## src/rtl/izh_pkg.sv

```systemverilog
// Shared constants, Q9.7 helpers and scheduler state encoding for the Izhikevich sweep engine.
package izh_pkg;

  localparam int Q_W  = 16;
  localparam int FRAC = 7;

  localparam logic signed [Q_W-1:0] V_C  = -16'sd8320;
  localparam logic signed [Q_W-1:0] U_R  = -16'sd1664;
  localparam int                    D_INC  = 1280;
  localparam int                    THR    = 3840;
  localparam int                    DV_OFS = 17920;

  typedef enum logic [2:0] {
    ST_IDLE   = 3'd0,
    ST_FETCH  = 3'd1,
    ST_UPDATE = 3'd2,
    ST_WRITE  = 3'd3,
    ST_EMIT   = 3'd4
  } state_t;

  function automatic logic signed [Q_W-1:0] sat16(input logic signed [31:0] x);
    if (x > 32'sd32767)       return 16'sh7fff;
    else if (x < -32'sd32768) return 16'sh8000;
    else                      return x[Q_W-1:0];
  endfunction

endpackage

```

## src/rtl/izh_update.sv

```systemverilog
// Combinational Izhikevich neuron step: (V, U, I) -> (V', U', spike) in Q9.7.
module izh_update
  import izh_pkg::*;
(
  input  logic signed [Q_W-1:0] i_v,
  input  logic signed [Q_W-1:0] i_u,
  input  logic        [7:0]     i_i,
  output logic signed [Q_W-1:0] o_v,
  output logic signed [Q_W-1:0] o_u,
  output logic                  o_spike
);

  logic signed [31:0] w_v32;
  logic signed [31:0] w_u32;
  logic signed [31:0] w_i32;
  logic signed [31:0] w_vsq;
  logic signed [31:0] w_dv;
  logic signed [31:0] w_du;

  always_comb begin
    w_v32   = 32'(i_v);
    w_u32   = 32'(i_u);
    w_i32   = {24'd0, i_i};
    w_vsq   = w_v32 * w_v32;
    // All terms stay signed so every >>> floors toward minus infinity.
    w_dv    = (w_vsq >>> 12) + (w_v32 * 32'sd5) + 32'(DV_OFS) - w_u32 + (w_i32 <<< FRAC);
    w_du    = ((w_v32 >>> 2) - w_u32) >>> 10;
    o_spike = (w_v32 >= 32'(THR));
    if (o_spike) begin
      o_v = V_C;
      o_u = sat16(w_u32 + 32'(D_INC));
    end else begin
      o_v = sat16(w_v32 + (w_dv >>> 4));
      o_u = sat16(w_u32 + w_du);
    end
  end

endmodule

```

## src/rtl/izh_sweep_scheduler.sv

```systemverilog
// Sweeps NUM_NEURONS virtual neurons through one izh_update unit per tick and streams spikes.
// Optional feature: define IZH_SPIKE_COUNT_EN for per-neuron saturating spike counters.
module izh_sweep_scheduler
  import izh_pkg::*;
#(
  parameter int NUM_NEURONS = 8,
  parameter int ID_W        = $clog2(NUM_NEURONS)
) (
  input  logic                  clk,
  input  logic                  reset,
  input  logic                  tick,
  input  logic                  cur_we,
  input  logic [ID_W-1:0]       cur_addr,
  input  logic [7:0]            cur_data,
  input  logic [ID_W-1:0]       rd_addr,
  output logic signed [Q_W-1:0] rd_v,
  output logic signed [Q_W-1:0] rd_u,
  output logic [7:0]            rd_count,
  output logic                  spike_valid,
  output logic [ID_W-1:0]       spike_id,
  input  logic                  spike_ready,
  output logic                  busy,
  output logic                  overrun,
  output logic [2:0]            dbg_state
);

  // Spike stream: an event is offered while spike_valid is high with spike_id stable;
  // it is consumed on the rising edge where spike_valid && spike_ready, and never withdrawn.

  state_t                r_state;
  state_t                w_state_nxt;
  logic [ID_W-1:0]       r_idx;
  logic signed [Q_W-1:0] r_v_mem [NUM_NEURONS];
  logic signed [Q_W-1:0] r_u_mem [NUM_NEURONS];
  logic [7:0]            r_i_mem [NUM_NEURONS];
  logic signed [Q_W-1:0] r_fv;
  logic signed [Q_W-1:0] r_fu;
  logic [7:0]            r_fi;
  logic signed [Q_W-1:0] r_nv;
  logic signed [Q_W-1:0] r_nu;
  logic                  r_spk;
  logic signed [Q_W-1:0] r_rd_v;
  logic signed [Q_W-1:0] r_rd_u;
  logic                  r_overrun;
  logic signed [Q_W-1:0] w_nv;
  logic signed [Q_W-1:0] w_nu;
  logic                  w_spk;
  logic                  w_last;
  logic                  w_advance;

  izh_update u_update (
    .i_v     (r_fv),
    .i_u     (r_fu),
    .i_i     (r_fi),
    .o_v     (w_nv),
    .o_u     (w_nu),
    .o_spike (w_spk)
  );

  assign w_last    = (r_idx == ID_W'(NUM_NEURONS - 1));
  assign w_advance = ((r_state == ST_WRITE) && !r_spk) ||
                     ((r_state == ST_EMIT) && spike_ready);

  always_ff @(posedge clk) begin
    if (reset) r_state <= ST_IDLE;
    else       r_state <= w_state_nxt;
  end

  always_comb begin
    w_state_nxt = r_state;
    case (r_state)
      ST_IDLE:   if (tick) w_state_nxt = ST_FETCH;
      ST_FETCH:  w_state_nxt = ST_UPDATE;
      ST_UPDATE: w_state_nxt = ST_WRITE;
      ST_WRITE:  if (r_spk)       w_state_nxt = ST_EMIT;
                 else if (w_last) w_state_nxt = ST_IDLE;
                 else             w_state_nxt = ST_FETCH;
      ST_EMIT:   if (spike_ready) w_state_nxt = w_last ? ST_IDLE : ST_FETCH;
      default:   w_state_nxt = ST_IDLE;
    endcase
  end

  always_comb begin
    busy        = (r_state != ST_IDLE);
    spike_valid = (r_state == ST_EMIT);
    spike_id    = r_idx;
    overrun     = r_overrun;
    rd_v        = r_rd_v;
    rd_u        = r_rd_u;
    dbg_state   = r_state;
  end

  always_ff @(posedge clk) begin
    if (reset) begin
      for (int k = 0; k < NUM_NEURONS; k++) begin
        r_v_mem[k] <= V_C;
        r_u_mem[k] <= U_R;
        r_i_mem[k] <= '0;
      end
    end else begin
      if (cur_we) r_i_mem[cur_addr] <= cur_data;
      if (r_state == ST_WRITE) begin
        r_v_mem[r_idx] <= r_nv;
        r_u_mem[r_idx] <= r_nu;
      end
    end
  end

  always_ff @(posedge clk) begin
    if (reset) begin
      r_idx     <= '0;
      r_fv      <= '0;
      r_fu      <= '0;
      r_fi      <= '0;
      r_nv      <= '0;
      r_nu      <= '0;
      r_spk     <= 1'b0;
      r_rd_v    <= '0;
      r_rd_u    <= '0;
      r_overrun <= 1'b0;
    end else begin
      r_rd_v <= r_v_mem[rd_addr];
      r_rd_u <= r_u_mem[rd_addr];
      if (tick && (r_state != ST_IDLE)) r_overrun <= 1'b1;
      if ((r_state == ST_IDLE) && tick) r_idx <= '0;
      else if (w_advance && !w_last)    r_idx <= r_idx + ID_W'(1);
      if (r_state == ST_FETCH) begin
        r_fv <= r_v_mem[r_idx];
        r_fu <= r_u_mem[r_idx];
        r_fi <= r_i_mem[r_idx];
      end
      if (r_state == ST_UPDATE) begin
        r_nv  <= w_nv;
        r_nu  <= w_nu;
        r_spk <= w_spk;
      end
    end
  end

`ifdef IZH_SPIKE_COUNT_EN
  logic [7:0] r_cnt_mem [NUM_NEURONS];
  logic [7:0] r_rd_count;

  always_ff @(posedge clk) begin
    if (reset) begin
      for (int k = 0; k < NUM_NEURONS; k++) r_cnt_mem[k] <= '0;
      r_rd_count <= '0;
    end else begin
      if ((r_state == ST_WRITE) && r_spk && (r_cnt_mem[r_idx] != 8'hff))
        r_cnt_mem[r_idx] <= r_cnt_mem[r_idx] + 8'd1;
      r_rd_count <= r_cnt_mem[rd_addr];
    end
  end

  assign rd_count = r_rd_count;
`else
  assign rd_count = 8'd0;
`endif

endmodule
```

## config.mk

```make
export PLATFORM = ihp-sg13g2
export DESIGN_NAME = izh_sweep_scheduler
export DESIGN_NICKNAME = d
export VERILOG_FILES = /design/src/rtl/izh_pkg.sv /design/src/rtl/izh_update.sv /design/src/rtl/izh_sweep_scheduler.sv
export SDC_FILE = /design/constraint.sdc
export NUM_CORES = 1
export LEC_CHECK = 0
export BUFFER_PORTS_ARGS = -buffer_cell sg13g2_buf_2
export CELL_PAD_IN_SITES_DETAIL_PLACEMENT = 1
export CELL_PAD_IN_SITES_GLOBAL_PLACEMENT = 2
export CORE_ASPECT_RATIO = 0.7
export CORE_UTILIZATION = 45
export DETAILED_ROUTE_END_ITERATION = 10
export PLACE_DENSITY = 0.93
export SKIP_CTS_REPAIR_TIMING = 1
export SYNTH_ARGS = -nofsm -noshare
export SYNTH_HDL_FRONTEND = slang
export SYNTH_SLANG_ARGS = --single-unit
```

## constraint.sdc

```tcl
create_clock -name clk -period 16.3 [get_ports clk]
set_input_delay 3.26 -clock clk [delete_from_list [all_inputs] [get_ports clk]]
set_output_delay 3.26 -clock clk [all_outputs]
set_load 0.05 [all_outputs]
```

## ihp-sg13g2_excerpts/config.mk

```make
# From ihp-sg13g2/config.mk (excerpt)
# The design's config.mk overrides what is set with ?=.
export DONT_USE_CELLS += \
sg13g2_lgcp_1 \
sg13g2_sighold \
sg13g2_slgcp_1 \
sg13g2_dfrbp_2
export CORE_MARGIN ?= 17.5
export PLACE_DENSITY ?= 0.65
export MIN_ROUTING_LAYER    ?= Metal2
export MAX_ROUTING_LAYER    ?= Metal5
```

## ihp-sg13g2_excerpts/tech.lef

```lef
# From ihp-sg13g2/lef/sg13g2_tech.lef (excerpt)
LAYER Metal1
  TYPE ROUTING ;
  DIRECTION HORIZONTAL ;
  PITCH 0.42 ;
  WIDTH 0.16 ;
END Metal1
LAYER Metal2
  TYPE ROUTING ;
  DIRECTION VERTICAL ;
  PITCH 0.48 ;
  WIDTH 0.20 ;
END Metal2
LAYER Metal3
  TYPE ROUTING ;
  DIRECTION HORIZONTAL ;
  PITCH 0.42 ;
  WIDTH 0.20 ;
END Metal3
LAYER Metal4
  TYPE ROUTING ;
  DIRECTION VERTICAL ;
  PITCH 0.48 ;
  WIDTH 0.20 ;
END Metal4
LAYER Metal5
  TYPE ROUTING ;
  DIRECTION HORIZONTAL ;
  PITCH 0.42 ;
  WIDTH 0.20 ;
END Metal5
# From ihp-sg13g2/lef/sg13g2_stdcell.lef (excerpt)
SITE CoreSite
  CLASS CORE ;
  SIZE 0.48 BY 3.78 ;
END CoreSite
```

## ihp-sg13g2_excerpts/setRC.tcl

```tcl
# From ihp-sg13g2/setRC.tcl (excerpt)
# Resistance in kohm and capacitance in pF, per um of wire. Final timing uses extracted values instead.
set_layer_rc -layer Metal2 -resistance 2.53519E-03 -capacitance 1.69121E-04
set_layer_rc -layer Metal3 -resistance 1.54329E-03 -capacitance 1.82832E-04
set_layer_rc -layer Metal4 -resistance 6.31424E-04 -capacitance 1.66454E-04
set_layer_rc -layer Metal5 -resistance 6.84051E-04 -capacitance 8.57431E-05
set_wire_rc -signal -resistance 2.07259E-03 -capacitance 1.73072E-04
set_wire_rc -clock -resistance 2.48603E-03 -capacitance 1.44812E-04
```

## ihp-sg13g2_excerpts/cells.lib

```liberty
/* An excerpt, not the whole library; the values are those that the flow read. It holds, for a
   selection of cell families, the type with the most total area after synthesis of the first run.
   Some cells of the worst setup path after synthesis of the first run are included. Some of that
   path's arcs have their delay table, with only the index points near the path's slews and loads.
   Where several tables fit an arc's edges, the slowest sets its delay; tables that set no delay on
   this path are left out. The other tables are samples, cut to their first index points. Other
   cells, attributes and tables are omitted. */
/* ihp-sg13g2/lib/sg13g2_stdcell_typ_1p20V_25C.lib */
library (sg13g2_stdcell_typ_1p20V_25C) {
  delay_model : table_lookup;
  capacitive_load_unit (1,pf);
  leakage_power_unit : "1pW";
  time_unit : "1ns";
  voltage_unit : "1V";
  input_threshold_pct_fall : 50;
  input_threshold_pct_rise : 50;
  nom_temperature : 25;
  nom_voltage : 1.2;
  output_threshold_pct_fall : 50;
  output_threshold_pct_rise : 50;
  slew_lower_threshold_pct_fall : 20;
  slew_lower_threshold_pct_rise : 20;
  slew_upper_threshold_pct_fall : 80;
  slew_upper_threshold_pct_rise : 80;
  operating_conditions (sg13g2_stdcell_typ_1p20V_25C) {
    process : 1;
    temperature : 25;
    voltage : 1.2;
  }
  lu_table_template (TIMING_DELAY_7x7ds1) {
    variable_1 : input_net_transition;
    variable_2 : total_output_net_capacitance;
  }
  power_lut_template (passive_POWER_7x1ds1) {
    variable_1 : input_transition_time;
  }
  cell (sg13g2_a221oi_1) {
    area : 14.5152;
    pin (Y) {
      direction : "output";
      function : "!((A1*A2)+(B1*B2)+C1)";
      timing () {
        related_pin : "B1";
        timing_sense : negative_unate;
        timing_type : combinational;
        when : "(A1 * !A2 * B2 * !C1)";
        cell_fall (TIMING_DELAY_7x7ds1) {
          index_1 ("0.0186, 0.0966, 0.174");
          index_2 ("0.001, 0.0234, 0.039");
          values ( \
            "0.0456987, 0.140543, 0.204977", \
            "0.0772352, 0.182867, 0.247744", \
            "0.0973099, 0.22022, 0.288454" \
          );
        }
      }
    }
    pin (A1) {
      direction : "input";
      capacitance : 0.00296655;
    }
    pin (A2) {
      direction : "input";
      capacitance : 0.00300247;
    }
    pin (B1) {
      direction : "input";
      capacitance : 0.00292453;
    }
    pin (B2) {
      direction : "input";
      capacitance : 0.00302059;
    }
    pin (C1) {
      direction : "input";
      capacitance : 0.0028559;
    }
  }
  cell (sg13g2_buf_8) {
    area : 23.5872;
    pin (X) {
      direction : "output";
      function : "A";
      timing () {
        related_pin : "A";
        timing_sense : positive_unate;
        timing_type : combinational;
        cell_rise (TIMING_DELAY_7x7ds1) {
          index_1 ("0.0186, 0.0966, 0.174, 0.3294");
          index_2 ("0.001, 0.1872, 0.312");
          values ( \
            "0.0558704, 0.128711, 0.172578", \
            "0.0936785, 0.167695, 0.211413", \
            "0.118276, 0.194256, 0.23788", \
            "0.153844, 0.234287, 0.277558" \
          );
        }
      }
    }
    pin (A) {
      direction : "input";
      capacitance : 0.00856578;
    }
  }
  cell (sg13g2_dfrbpq_1) {
    area : 48.9888;
    cell_leakage_power : 510.516;
    pin (Q) {
      direction : "output";
      function : "IQ";
      timing () {
        related_pin : "CLK";
        timing_sense : non_unate;
        timing_type : rising_edge;
        cell_rise (TIMING_DELAY_7x7ds1) {
          index_1 ("0.0186, 0.0966");
          index_2 ("0.001, 0.0234, 0.039");
          values ( \
            "0.156312, 0.221556, 0.264872", \
            "0.193883, 0.259702, 0.303134" \
          );
        }
      }
    }
    pin (CLK) {
      direction : "input";
      capacitance : 0.00276968;
      internal_power () {
        rise_power (passive_POWER_7x1ds1) {
          index_1 ("0.0186, 0.0966, 0.174");
          values ( \
            "0.0110468, 0.0106605, 0.0106869" \
          );
        }
      }
    }
    pin (D) {
      direction : "input";
      capacitance : 0.00141962;
    }
    pin (RESET_B) {
      direction : "input";
      capacitance : 0.00508666;
    }
    ff (IQ,IQN) {
      clear : "RESET_B'";
      clocked_on : "CLK";
      next_state : "D";
    }
  }
  cell (sg13g2_nand2_1) {
    area : 7.2576;
    cell_leakage_power : 81.2456;
    pin (Y) {
      direction : "output";
      function : "!(A*B)";
    }
    pin (A) {
      direction : "input";
      capacitance : 0.00288593;
    }
    pin (B) {
      direction : "input";
      capacitance : 0.00297812;
    }
  }
  cell (sg13g2_nor4_2) {
    area : 21.7728;
    pin (Y) {
      direction : "output";
      function : "!(A+B+C+D)";
      timing () {
        related_pin : "A";
        timing_sense : negative_unate;
        timing_type : combinational;
        cell_rise (TIMING_DELAY_7x7ds1) {
          index_1 ("0.0186, 0.0966, 0.174");
          index_2 ("0.001, 0.0468");
          values ( \
            "0.111204, 0.386114", \
            "0.13666, 0.41212", \
            "0.153314, 0.431654" \
          );
        }
      }
    }
    pin (A) {
      direction : "input";
      capacitance : 0.00575888;
    }
    pin (B) {
      direction : "input";
      capacitance : 0.00571716;
    }
    pin (C) {
      direction : "input";
      capacitance : 0.00567206;
    }
    pin (D) {
      direction : "input";
      capacitance : 0.00553397;
    }
  }
  cell (sg13g2_o21ai_1) {
    area : 9.072;
    cell_leakage_power : 126.64;
    pin (Y) {
      direction : "output";
      function : "!((A1+A2)*B1)";
    }
    pin (A1) {
      direction : "input";
      capacitance : 0.00337155;
    }
    pin (A2) {
      direction : "input";
      capacitance : 0.0033406;
    }
    pin (B1) {
      direction : "input";
      capacitance : 0.00320963;
    }
  }
  cell (sg13g2_xnor2_1) {
    area : 14.5152;
    pin (Y) {
      direction : "output";
      function : "!(A^B)";
      timing () {
        related_pin : "A";
        timing_sense : positive_unate;
        timing_type : combinational;
        when : "B";
        cell_rise (TIMING_DELAY_7x7ds1) {
          index_1 ("0.0966, 0.174");
          index_2 ("0.001, 0.0234, 0.039");
          values ( \
            "0.10391, 0.172873, 0.216345", \
            "0.125105, 0.195179, 0.238819" \
          );
        }
      }
    }
    pin (A) {
      direction : "input";
      capacitance : 0.00562179;
    }
    pin (B) {
      direction : "input";
      capacitance : 0.00508831;
    }
  }
}
```

# The excerpt's cells in the synthesized netlist of the first run
# synth_cell_usage
lib_cell	n	total_area_um2
dfrbpq_1	432	21163.2
nand2_1	892	6473.8
o21ai_1	661	5996.6
xnor2_1	402	5835.1
a221oi_1	112	1625.7
buf_8	41	967.1
nor4_2	7	152.4
types not in the excerpt (36)	3291	34223.6
all cells	5838	76437.4

# Slew, load and delay along the worst setup path after synthesis of the first run
# No wires, ideal clock.
# synth_launch
kind	register to register
launch_clock_arrival_ns	0.0000
# synth_arcs
lib_cell	arc	edge_in_out	input_slew_ns	load_cap_pF	cell_delay_ns	t_out_ns
dfrbpq_1	CLK->Q	rise->rise	0.0000	0.0116	0.1783	0.1783
buf_8	A->X	rise->rise	0.0580	0.0340	0.0880	0.2662
buf_8	A->X	rise->rise	0.0320	0.0372	0.0766	0.3428
xor2_1	B->X	rise->rise	0.0324	0.0207	0.1936	0.5364
mux2_2	S->X	rise->fall	0.1969	0.0094	0.2336	0.7700
o21ai_1	A2->Y	fall->rise	0.0466	0.0057	0.1026	0.8726
a21o_1	A1->X	rise->rise	0.0957	0.0059	0.1318	1.0044
a221oi_1	A1->Y	rise->fall	0.0417	0.0057	0.0835	1.0880
nor4_2	B->Y	fall->rise	0.0830	0.0144	0.2082	1.2961
xnor2_1	B->Y	rise->rise	0.1836	0.0103	0.1611	1.4572
xor2_1	B->X	rise->rise	0.1369	0.0172	0.2118	1.6691
xnor2_1	A->Y	rise->rise	0.1700	0.0080	0.1460	1.8150
[... 29 more ...]	--	--	--	--	--	--
nand2_2	B->Y	rise->fall	0.1990	0.0119	0.1059	5.3902
a221oi_1	A1->Y	fall->rise	0.0672	0.0029	0.1413	5.5314
a21o_2	A1->X	rise->rise	0.1086	0.0085	0.1410	5.6725
a221oi_1	A1->Y	rise->fall	0.0378	0.0058	0.0821	5.7545
nor4_2	A->Y	fall->rise	0.0833	0.0088	0.1793	5.9338
a221oi_1	A1->Y	rise->fall	0.1376	0.0058	0.1248	6.0586
nor4_2	A->Y	fall->rise	0.1000	0.0087	0.1838	6.2423
buf_8	A->X	rise->rise	0.1382	0.0335	0.1200	6.3623
nor2_2	A->Y	rise->fall	0.0353	0.0055	0.0352	6.3976
nor2b_2	A->Y	fall->rise	0.0230	0.0087	0.0549	6.4525
buf_8	A->X	rise->rise	0.0553	0.0204	0.0813	6.5338
a221oi_1	B1->Y	rise->fall	0.0254	0.0014	0.0503	6.5841
# synth_capture
arrival_time_ns	6.5841
t_required_ns	16.1631
path_slack_ns	9.5790

==> run_results.csv, run 1 <==
group,metric,value,unit
outcome,status,"finished, final reports clean",
yosys,syn_inst,5838,
sta,max_freq,102,MHz
routing,antenna_left,0,
power_and_ir_drop,power,7.36,mW
global_route,antenna_found_initial,9,
cts,cts_tree,"done",
floorplan,die_area,200000,um2
final_layout,area_growth,4.63,%
yosys,ys_warn_count,1,
sta,worst_slew_pin_slew,1.13,ns
sta,min_period,9.80,ns
power_and_ir_drop,power_density,92.0,nW/um2
floorplan,initial_core_util,0.457,
cts,clock_latency,0.33,ns
floorplan,n_tap_cell,0,
hold_path,hold_path.class,"reg2reg",
placed_design,portBuffers,59,
sta,finalCritPeriodShare,0.601,
setup_path,cp.required,16.49,ns
yosys,synth_top_area_frac,0.277,
routing,drt_pass1_iterations,5,
sta,fin_ws,6.50,ns
routing,drtIter0Drc,2462,
placed_design,hpwl,172000,um
yosys,synth.distinct_cells,43,
global_route,grt_max_degree,9,
cts,cts_made_buffers,63,
setup_path,timing.rr.start,"r_fv[9]",
yosys,ys.flop_type,"dfrbpq_1",
power_and_ir_drop,internal_power,3.83,mW
final_layout,fin_util,0.478,
sta,slew_headroom,0.549,
cts,h-tree-depth,3,
yosys,synth_area,76400,um2
setup_path,cp-start-kind,"flop",
sta,finalHoldViolations,0,
floorplan,row_count,90,
setup_path,cp_max_fo,8,
cts,clock_sinks,432,
power_and_ir_drop,vdd.ir_drop.worst,8.52,mV
cts,cts_buffer_depth,3,
setup_path,end_kind,"flop",
placed_design,place_ws,6.79,ns
global_route,grt_pass1_wl,316000,um
hold_path,min-delay-start,"r_i_mem[6][4]",
sta,setup_viol,0,
placed_design,place_congestion,0.521,
yosys,ys_seq_area_frac,0.277,
power_and_ir_drop,combPwrFrac,0.673,
routing,wl_per_cell,34.2,um
final_layout,layout.nets,6198,
global_route,grt_pass1_vias,42900,
sta,rsz0062_at_grt,"false",
sta,fanout_violations,0,
sta,fin_tns_setup,0,ns
floorplan,num_io_pins,68,
setup_path,cpPeakStageDelay,0.42,ns
setup_path,cp.arrival,9.99,ns
setup_path,reg2reg_depth,47,
yosys,yosysTopAreaCell,"dfrbpq_1",
global_route,grt_remaining_overflow,0,
final_layout,fillers,12200,
routing,route.final.wire_length,211000,um
floorplan,core_area,167000,um2
power_and_ir_drop,power.leakage,5160,nW
cts,ctsRootBufferMaster,"buf_16",
global_route,grt_usage,0.133,
routing,viasPerCell,6.73,
routing,drc_errors,0,
setup_path,critPathKind,"reg2reg",
setup_path,crit_path_start,"r_fv[9]",
floorplan,die_w,528,um
power_and_ir_drop,pwr-share-seq,0.202,
yosys,synthTopCellsByArea,"dfrbpq_1 28%, nand2_1 8.5%, o21ai_1 7.8%",
power_and_ir_drop,switching_share,0.478,
cts,clk_pin_slew,0.03,ns
setup_path,crit_slowest_cell,"a221oi_1",
setup_path,cpMostUsedCell,"xnor2_1",
sta,skew,0.0277,ns
hold_path,min_path_cells,2,
final_layout,drive_gt1_frac,0.0291,
floorplan,die_h,380,um
run,cap_violations,0,
yosys,synth_area_per_cell,13.1,um2
power_and_ir_drop,netSwitchingPower,3.52,mW
yosys,ys_ff_latch,432,
sta,slew_viol_final,0,
routing,vias,41600,
power_and_ir_drop,clockPowerShare,0.124,
[path summary, 6_finish.rpt]
kind	end	slack, ns
setup / recovery	r_nv[4]	6.50
hold reg to reg	r_i_mem[6][4]	0.29
setup reg to reg	r_nv[4]	6.50
hold / removal	r_i_mem[6][4]	0.29
[layout make-up]
| cell class | count | area, um2 | area share |
|---|---|---|---|
| Inverter | 140 | 782 | 0.00978 |
| Antenna cell | 1 | 5.44 | 0.0000681 |
| Timing Repair Buffer | 564 | 4200 | 0.0525 |
| Sequential cell | 432 | 21200 | 0.265 |
| Clock buffer | 65 | 2950 | 0.0369 |
| Tie cell | 440 | 3190 | 0.0399 |
| Multi-Input combinational cell | 4538 | 47700 | 0.596 |
[per-stage QoR]
| stage | cell area, um2 | cells | hold WS, ns |
|---|---|---|---|
| 2_1_floorplan | 79600 | 6276 | 0.272 |
| 3_3_place_gp | 77000 | 6114 | 0.281 |
| 3_5_place_dp | 77000 | 6114 | 0.286 |
| 4_1_cts | 80000 | 6179 | 0.295 |
| 5_1_grt | 80000 | 6179 | 0.304 |
| 6_report | 80000 | 6180 | 0.294 |
[state kept, by name, indices dropped and copies added (netlist names)]
register	cells
dbg_state	3
overrun	1
r_fi	8
r_fu	16
r_fv	16
r_i_mem	64
r_nu	16
r_nv	16
r_spk	1
r_u_mem	128
r_v_mem	128
rd_u	16
rd_v	16
spike_id	3
[per-layer routing]
layer / GRT usage / up-vias / share of wire / wire length, um
Metal5: 0.00296 / - / 0.0083 / 1750
Metal4: 0.00285 / 67 / 0.040 / 8360
Metal3: 0.236 / 1227 / 0.49 / 103000
Metal2: 0.295 / 19800 / 0.46 / 98000
Metal1: - / 20500 / - / -
[cells in the final DEF, fill, tap and decap left out, types with 2 or more instances in the layout]
cell      instances
nand4_1          67
nand2_2          14
nor4_2            7
buf_16           65
nor3_1          217
a21o_2            2
nor2_2            7
or3_1            31
inv_1           133
mux2_2            4
buf_1           505
o21ai_1         661
tiehi           432
nor2b_2           3
nand3b_1         26
buf_2            59
nor4_1           23
and4_1           15
mux2_1          116
nand3_1         141
a21o_1          108
xnor2_1         402
inv_4             2
a21oi_1         480
a21oi_2          11
nor2_1          373
nand2_1         892
a221oi_1        112
and3_1           26
tielo             8
or4_1             4
nand2b_1        156
and2_1          125
inv_2             5
a22oi_1         134
mux4_1           91
nor2b_1          60
xor2_1          158
or2_1            71
dfrbpq_1        432
[logic make-up after synthesis]
kind of cell / share of synthesized area
other cells: 0.000190
flops: 0.277
simple gates: 0.247
mux: 0.0739
xor+xnor: 0.106
buf+inv: 0.0991
compound gates: 0.196
[power groups by stage]
stage | logic [mW] | clock network (mW) | registers, mW
global route | 5.41 | 0.954 | 1.49
floorplan | 4.05 | 0 | 1.48
global placement | 4.70 | 0 | 1.50
detailed placement | 4.83 | 0 | 1.50
finish | 4.96 | 0.916 | 1.49
CTS | 4.87 | 0.916 | 1.49
[Yosys cell counts (134+ instances only)]
cell and number:
xor2_1 158, nand2b_1 156, a21oi_1 480, nand2_1 892, a22oi_1 134, dfrbpq_1 432
buf_1 542, o21ai_1 661, nand3_1 141, xnor2_1 402, nor2_1 373, nor3_1 217
[critical path: cells and delay by family (launching register included)]
| family | cells | cell delay [ns] |
|---|---|---|
| XOR/XNOR | 12 | 2.85 |
| AO/OA/AOI/OAI | 14 | 2.51 |
| AND/OR/NAND/NOR | 13 | 2.48 |
| buffers and inverters | 8 | 1.57 |
| flip-flops | 1 | 0.23 |
Note: power is estimated with default switching activity, not from simulation.
==> inputs of run 2 (changes only) <==
--- a/config.mk
+++ b/config.mk
@@ -9,9 +9,9 @@
 export CELL_PAD_IN_SITES_DETAIL_PLACEMENT = 1
 export CELL_PAD_IN_SITES_GLOBAL_PLACEMENT = 2
 export CORE_ASPECT_RATIO = 0.7
-export CORE_UTILIZATION = 45
+export CORE_UTILIZATION = 42
 export DETAILED_ROUTE_END_ITERATION = 10
-export PLACE_DENSITY = 0.93
+export PLACE_DENSITY = 0.88
 export SKIP_CTS_REPAIR_TIMING = 1
 export SYNTH_ARGS = -nofsm -noshare
 export SYNTH_HDL_FRONTEND = slang
==> constraint.sdc (replaced) <==
create_clock -name clk -period 9.6 [get_ports clk]
set_input_delay 1.92 -clock clk [delete_from_list [all_inputs] [get_ports clk]]
set_output_delay 1.92 -clock clk [all_outputs]
set_load 0.05 [all_outputs]
==> run 2 against run 1 <==
Effect of this change: first-iteration DRC count increased by 7.2%; via count fell by 0.86%; routed wire length increased by 0.14%; global-route usage decreased by 0.87 points; critical path depth stayed put; clock skew rose by 0.0020 ns; sequential cell count stayed put; setup slack worse by 5.8 ns; sequential power up 70%; fmax grew 11%; combinational power up 74%; largest power group unchanged; non-clock buffer count rose by 30; critical path type unchanged.
==> run_results.csv, run 2 (synthesized netlist as in run 1, its figures left out) <==
group,metric,value,unit
placed_design,place_congestion,0.515,
setup_path,crit_slowest_cell,"nor2_1",
sta,fin_ws,0.734,ns
cts,clock_latency,0.33,ns
final_layout,drive_gt1_frac,0.0312,
setup_path,cpPeakStageDelay,0.35,ns
power_and_ir_drop,power,12.7,mW
cts,ctsRootBufferMaster,"buf_16",
routing,route.final.wire_length,212000,um
sta,setup_viol,0,
floorplan,die_w,545,um
cts,clk_pin_slew,0.04,ns
final_layout,layout.nets,6228,
sta,skew,0.0297,ns
routing,antenna_left,0,
placed_design,portBuffers,59,
global_route,grt_pass1_vias,42300,
sta,slew_headroom,0.530,
sta,worst_slew_pin_slew,1.18,ns
global_route,grt_max_degree,9,
global_route,grt_usage,0.124,
cts,cts_made_buffers,63,
outcome,status,"finished, final reports clean",
floorplan,n_tap_cell,0,
setup_path,critPathBufInv,8,
final_layout,final_cell_mix,"892 x nand2_1, 661 x o21ai_1, 523 x buf_1, 480 x a21oi_1",
global_route,antenna_found_initial,3,
cts,clock_sinks,432,
final_layout,final_common_cell,"nand2_1",
setup_path,critPathKind,"reg2reg",
setup_path,cp.arrival,9.05,ns
final_layout,area_growth,4.97,%
run,cap_violations,0,
routing,drtIter0Drc,2640,
floorplan,initial_core_util,0.422,
final_layout,fillers,13300,
power_and_ir_drop,power.leakage,6020,nW
cts,cts_buffer_depth,3,
global_route,grt_pass1_wl,314000,um
floorplan,row_count,94,
setup_path,cp.required,9.78,ns
routing,drt_pass1_iterations,7,
cts,cts_tree,"done",
sta,min_period,8.87,ns
setup_path,end_kind,"flop",
final_layout,diodes,0,
power_and_ir_drop,power_density,158,nW/um2
final_layout,fin_util,0.443,
placed_design,hpwl,172000,um
floorplan,core_area,181000,um2
floorplan,die_area,214000,um2
final_layout,top_regs,"r_u_mem x128, r_v_mem x128, r_i_mem x64",
placed_design,place_ws,0.501,ns
sta,finalHoldViolations,0,
routing,drc_errors,0,
global_route,grt_remaining_overflow,0,
sta,slew_viol_final,0,
routing,viasPerCell,6.64,
setup_path,cp-start-kind,"flop",
sta,fanout_violations,0,
power_and_ir_drop,vdd.ir_drop.worst,30.9,mV
sta,fin_tns_setup,0,ns
setup_path,cp_max_fo,8,
floorplan,num_io_pins,68,
floorplan,die_h,392,um
sta,max_freq,113,MHz
setup_path,cpMostUsedCell,"xnor2_1",
hold_path,hold_path.class,"reg2reg",
setup_path,cp_top_family,"compound AO/OA/AOI/OAI gates",
routing,vias,41200,
routing,wl_per_cell,34.1,um
cts,h-tree-depth,3,
sta,finalCritPeriodShare,0.924,
==> run 2: cell count changes in the layout (fill, tap and decap cells not counted), sizes merged <==
cell       delta
antennanp     -1
buf          +30
==> run 2: layer usage <==
metal,vias up,global-route usage,wire length (um)
Metal3,998,0.222,103000
Metal5,-,0.000111,306
Metal4,23,0.00228,7630
Metal1,20500,-,-
Metal2,19700,0.277,101000
==> run 2: cell type report <==
cell class / instances / area [um2] / share of cell area
Timing Repair Buffer: 594 / 4450 / 0.0555
Tie cell: 440 / 3190 / 0.0398
Inverter: 140 / 782 / 0.00975
Multi-Input combinational cell: 4538 / 47700 / 0.594
Sequential cell: 432 / 21200 / 0.264
Clock buffer: 65 / 2950 / 0.0367
==> run 2: path summary, 6_finish.rpt <==
check | start | to | slack, ns | depth (start not counted)
hold reg to reg | r_i_mem[2][5] | r_i_mem[2][5] | 0.29 | 2
setup / recovery | r_fv[9] | r_nv[6] | 0.73 | 47
hold / removal | r_i_mem[2][5] | r_i_mem[2][5] | 0.29 | 2
setup reg to reg | r_fv[9] | r_nv[6] | 0.73 | 47
==> run 2: where the power goes <==
| part | switching (mW) | internal [mW] |
|---|---|---|
| clock | 0.566 | 0.984 |
| sequential | 0.0595 | 2.47 |
| combinational | 5.47 | 3.14 |
| total | 6.09 | 6.59 |
==> run 2: stage by stage <==
step | hold WS, ns | area [um2] | cells
2_1_floorplan | 0.272 | 79600 | 6276
3_3_place_gp | 0.271 | 77100 | 6123
3_5_place_dp | 0.274 | 77100 | 6123
4_1_cts | 0.286 | 80000 | 6188
5_1_grt | 0.307 | 80200 | 6209
6_report | 0.289 | 80200 | 6209
==> run 2: tightest hold or removal path: stages (launching register included) <==
cell and delay, ns:
dfrbpq_1 0.17, nand2_1 0.04, o21ai_1 0.05
==> inputs of run 3 (changes only) <==
--- a/config.mk
+++ b/config.mk
@@ -12,6 +12,7 @@
 export CORE_UTILIZATION = 42
 export DETAILED_ROUTE_END_ITERATION = 10
 export PLACE_DENSITY = 0.88
+export RECOVER_POWER = 50
 export SKIP_CTS_REPAIR_TIMING = 1
 export SYNTH_ARGS = -nofsm -noshare
 export SYNTH_HDL_FRONTEND = slang
==> run 3 against run 2 <==
Effect of this change: largest cell class unchanged; worst hold slack barely moved; combinational power barely moved; clock skew fell by 0.00090 ns; highest routed layer unchanged; final cell count barely moved; non-clock buffer count did not move; critical path depth did not move; sequential cell count did not move; power fell by 0.14%; routed wire length barely moved.
==> run_results.csv, run 3 (synthesized netlist as in run 1, its figures left out) <==
group,metric,value,unit
final_layout,seqCellArea,21200,um2
setup_path,end_kind,"flop",
routing,antenna_left,0,
sta,slew_headroom,0.525,
cts,ctsRootBufferMaster,"buf_16",
outcome,status,"finished, final reports clean",
placed_design,portBuffers,59,
final_layout,top_regs,"r_u_mem x128, r_v_mem x128, r_i_mem x64",
global_route,grt_remaining_overflow,0,
final_layout,layout.cells.non_filler,6210,
floorplan,die_w,545,um
power_and_ir_drop,power.leakage,6020,nW
cts,clock_latency,0.32,ns
placed_design,placedInstanceArea,77100,um2
final_layout,fin_util,0.443,
sta,worst_slew_pin_slew,1.19,ns
sta,skew,0.0288,ns
routing,drtIter0Drc,2699,
floorplan,num_io_pins,68,
setup_path,cp.required,9.78,ns
routing,route.final.wire_length,211000,um
final_layout,multi_input_area,47700,um2
global_route,grt_usage,0.124,
routing,drc_errors,0,
floorplan,row_count,94,
routing,viasPerCell,6.63,
floorplan,core_area,181000,um2
run,cap_violations,0,
final_layout,final_cell_area,80200,um2
global_route,grt_max_degree,9,
routing,wl_per_cell,34.0,um
placed_design,place_inst,6123,
setup_path,cp_top_family,"compound AO/OA/AOI/OAI gates",
setup_path,critPathBufInv,8,
sta,setup_viol,0,
setup_path,cpPeakStageDelay,0.35,ns
floorplan,die_area,214000,um2
power_and_ir_drop,power_density,158,nW/um2
power_and_ir_drop,vdd.ir_drop.worst,31.0,mV
sta,finalHoldViolations,0,
floorplan,n_tap_cell,0,
setup_path,cp_max_fo,8,
setup_path,cp-start-kind,"flop",
final_layout,drive_gt1_frac,0.0240,
sta,min_period,8.89,ns
sta,fanout_violations,0,
final_layout,final_common_cell,"nand2_1",
hold_path,hold_path.class,"reg2reg",
cts,cts_made_buffers,63,
cts,clock_sinks,432,
setup_path,cpMostUsedCell,"xnor2_1",
sta,holdWs,0.289,ns
cts,clk_pin_slew,0.04,ns
setup_path,cp.arrival,9.07,ns
routing,drt_pass1_iterations,5,
global_route,grt_pass1_wl,314000,um
final_layout,final_cell_mix,"892 x nand2_1, 661 x o21ai_1, 567 x buf_1, 480 x a21oi_1",
setup_path,crit_slowest_cell,"nor2_1",
sta,fin_ws,0.711,ns
final_layout,area_growth,4.87,%
sta,finalCritPeriodShare,0.926,
floorplan,die_h,392,um
sta,slew_viol_final,0,
routing,vias,41200,
floorplan,initial_core_util,0.422,
sta,max_freq,112,MHz
setup_path,r2r_slack,0.71,ns
cts,h-tree-depth,3,
cts,cts_buffer_depth,3,
setup_path,critPathKind,"reg2reg",
global_route,antenna_found_initial,7,
placed_design,hpwl,172000,um
final_layout,layout.nets,6228,
placed_design,place_congestion,0.515,
placed_design,place_ws,0.501,ns
cts,cts_tree,"done",
global_route,grt_pass1_vias,42300,
final_layout,fillers,13300,
[run 3: worst register-to-register path, delay by kind of cell (launching register included)]
kind	cells	stage delay (ns)
xor+xnor	11	2.42
buf+inv	8	1.39
simple gates	13	2.25
flops	1	0.26
compound gates	15	2.43
[run 3: layer usage]
layer | global-route usage | wire length (um) | up-vias
Metal1 | - | - | 20500
Metal2 | 0.277 | 101000 | 19600
Metal3 | 0.222 | 103000 | 1029
Metal4 | 0.00228 | 7550 | 24
Metal5 | 0.000111 | 391 | -
[run 3: final timing paths]
kind,end,from,cells past startpoint
setup reg to reg,r_nv[6],r_fv[9],47
hold reg to reg,r_i_mem[2][5],r_i_mem[2][5],2
setup / recovery,r_nv[6],r_fv[9],47
hold / removal,r_i_mem[2][5],r_i_mem[2][5],2
[run 3: power breakdown]
part           total [mW]  internal [mW]  switching [mW]
Sequential           2.53           2.47          0.0590
Combinational        8.59           3.14            5.45
Clock                1.55          0.984           0.566
Total                12.7           6.59            6.08
[run 3: cell type report]
cell class                 count  share of cell area
tie                          440              0.0398
multi-input combinational   4538               0.595
clock buffer                  65              0.0368
inverter                     140             0.00973
timing repair buffer         594              0.0546
antenna                        1           0.0000679
sequential                   432               0.264
[run 3: through the flow]
step                      power [mW]  TNS [ns]
after CTS                       12.4         0
after global routing            13.6  -0.00622
after global placement          10.6         0
after detailed placement        10.8         0
final                           12.7         0
after floorplan                 9.38         0
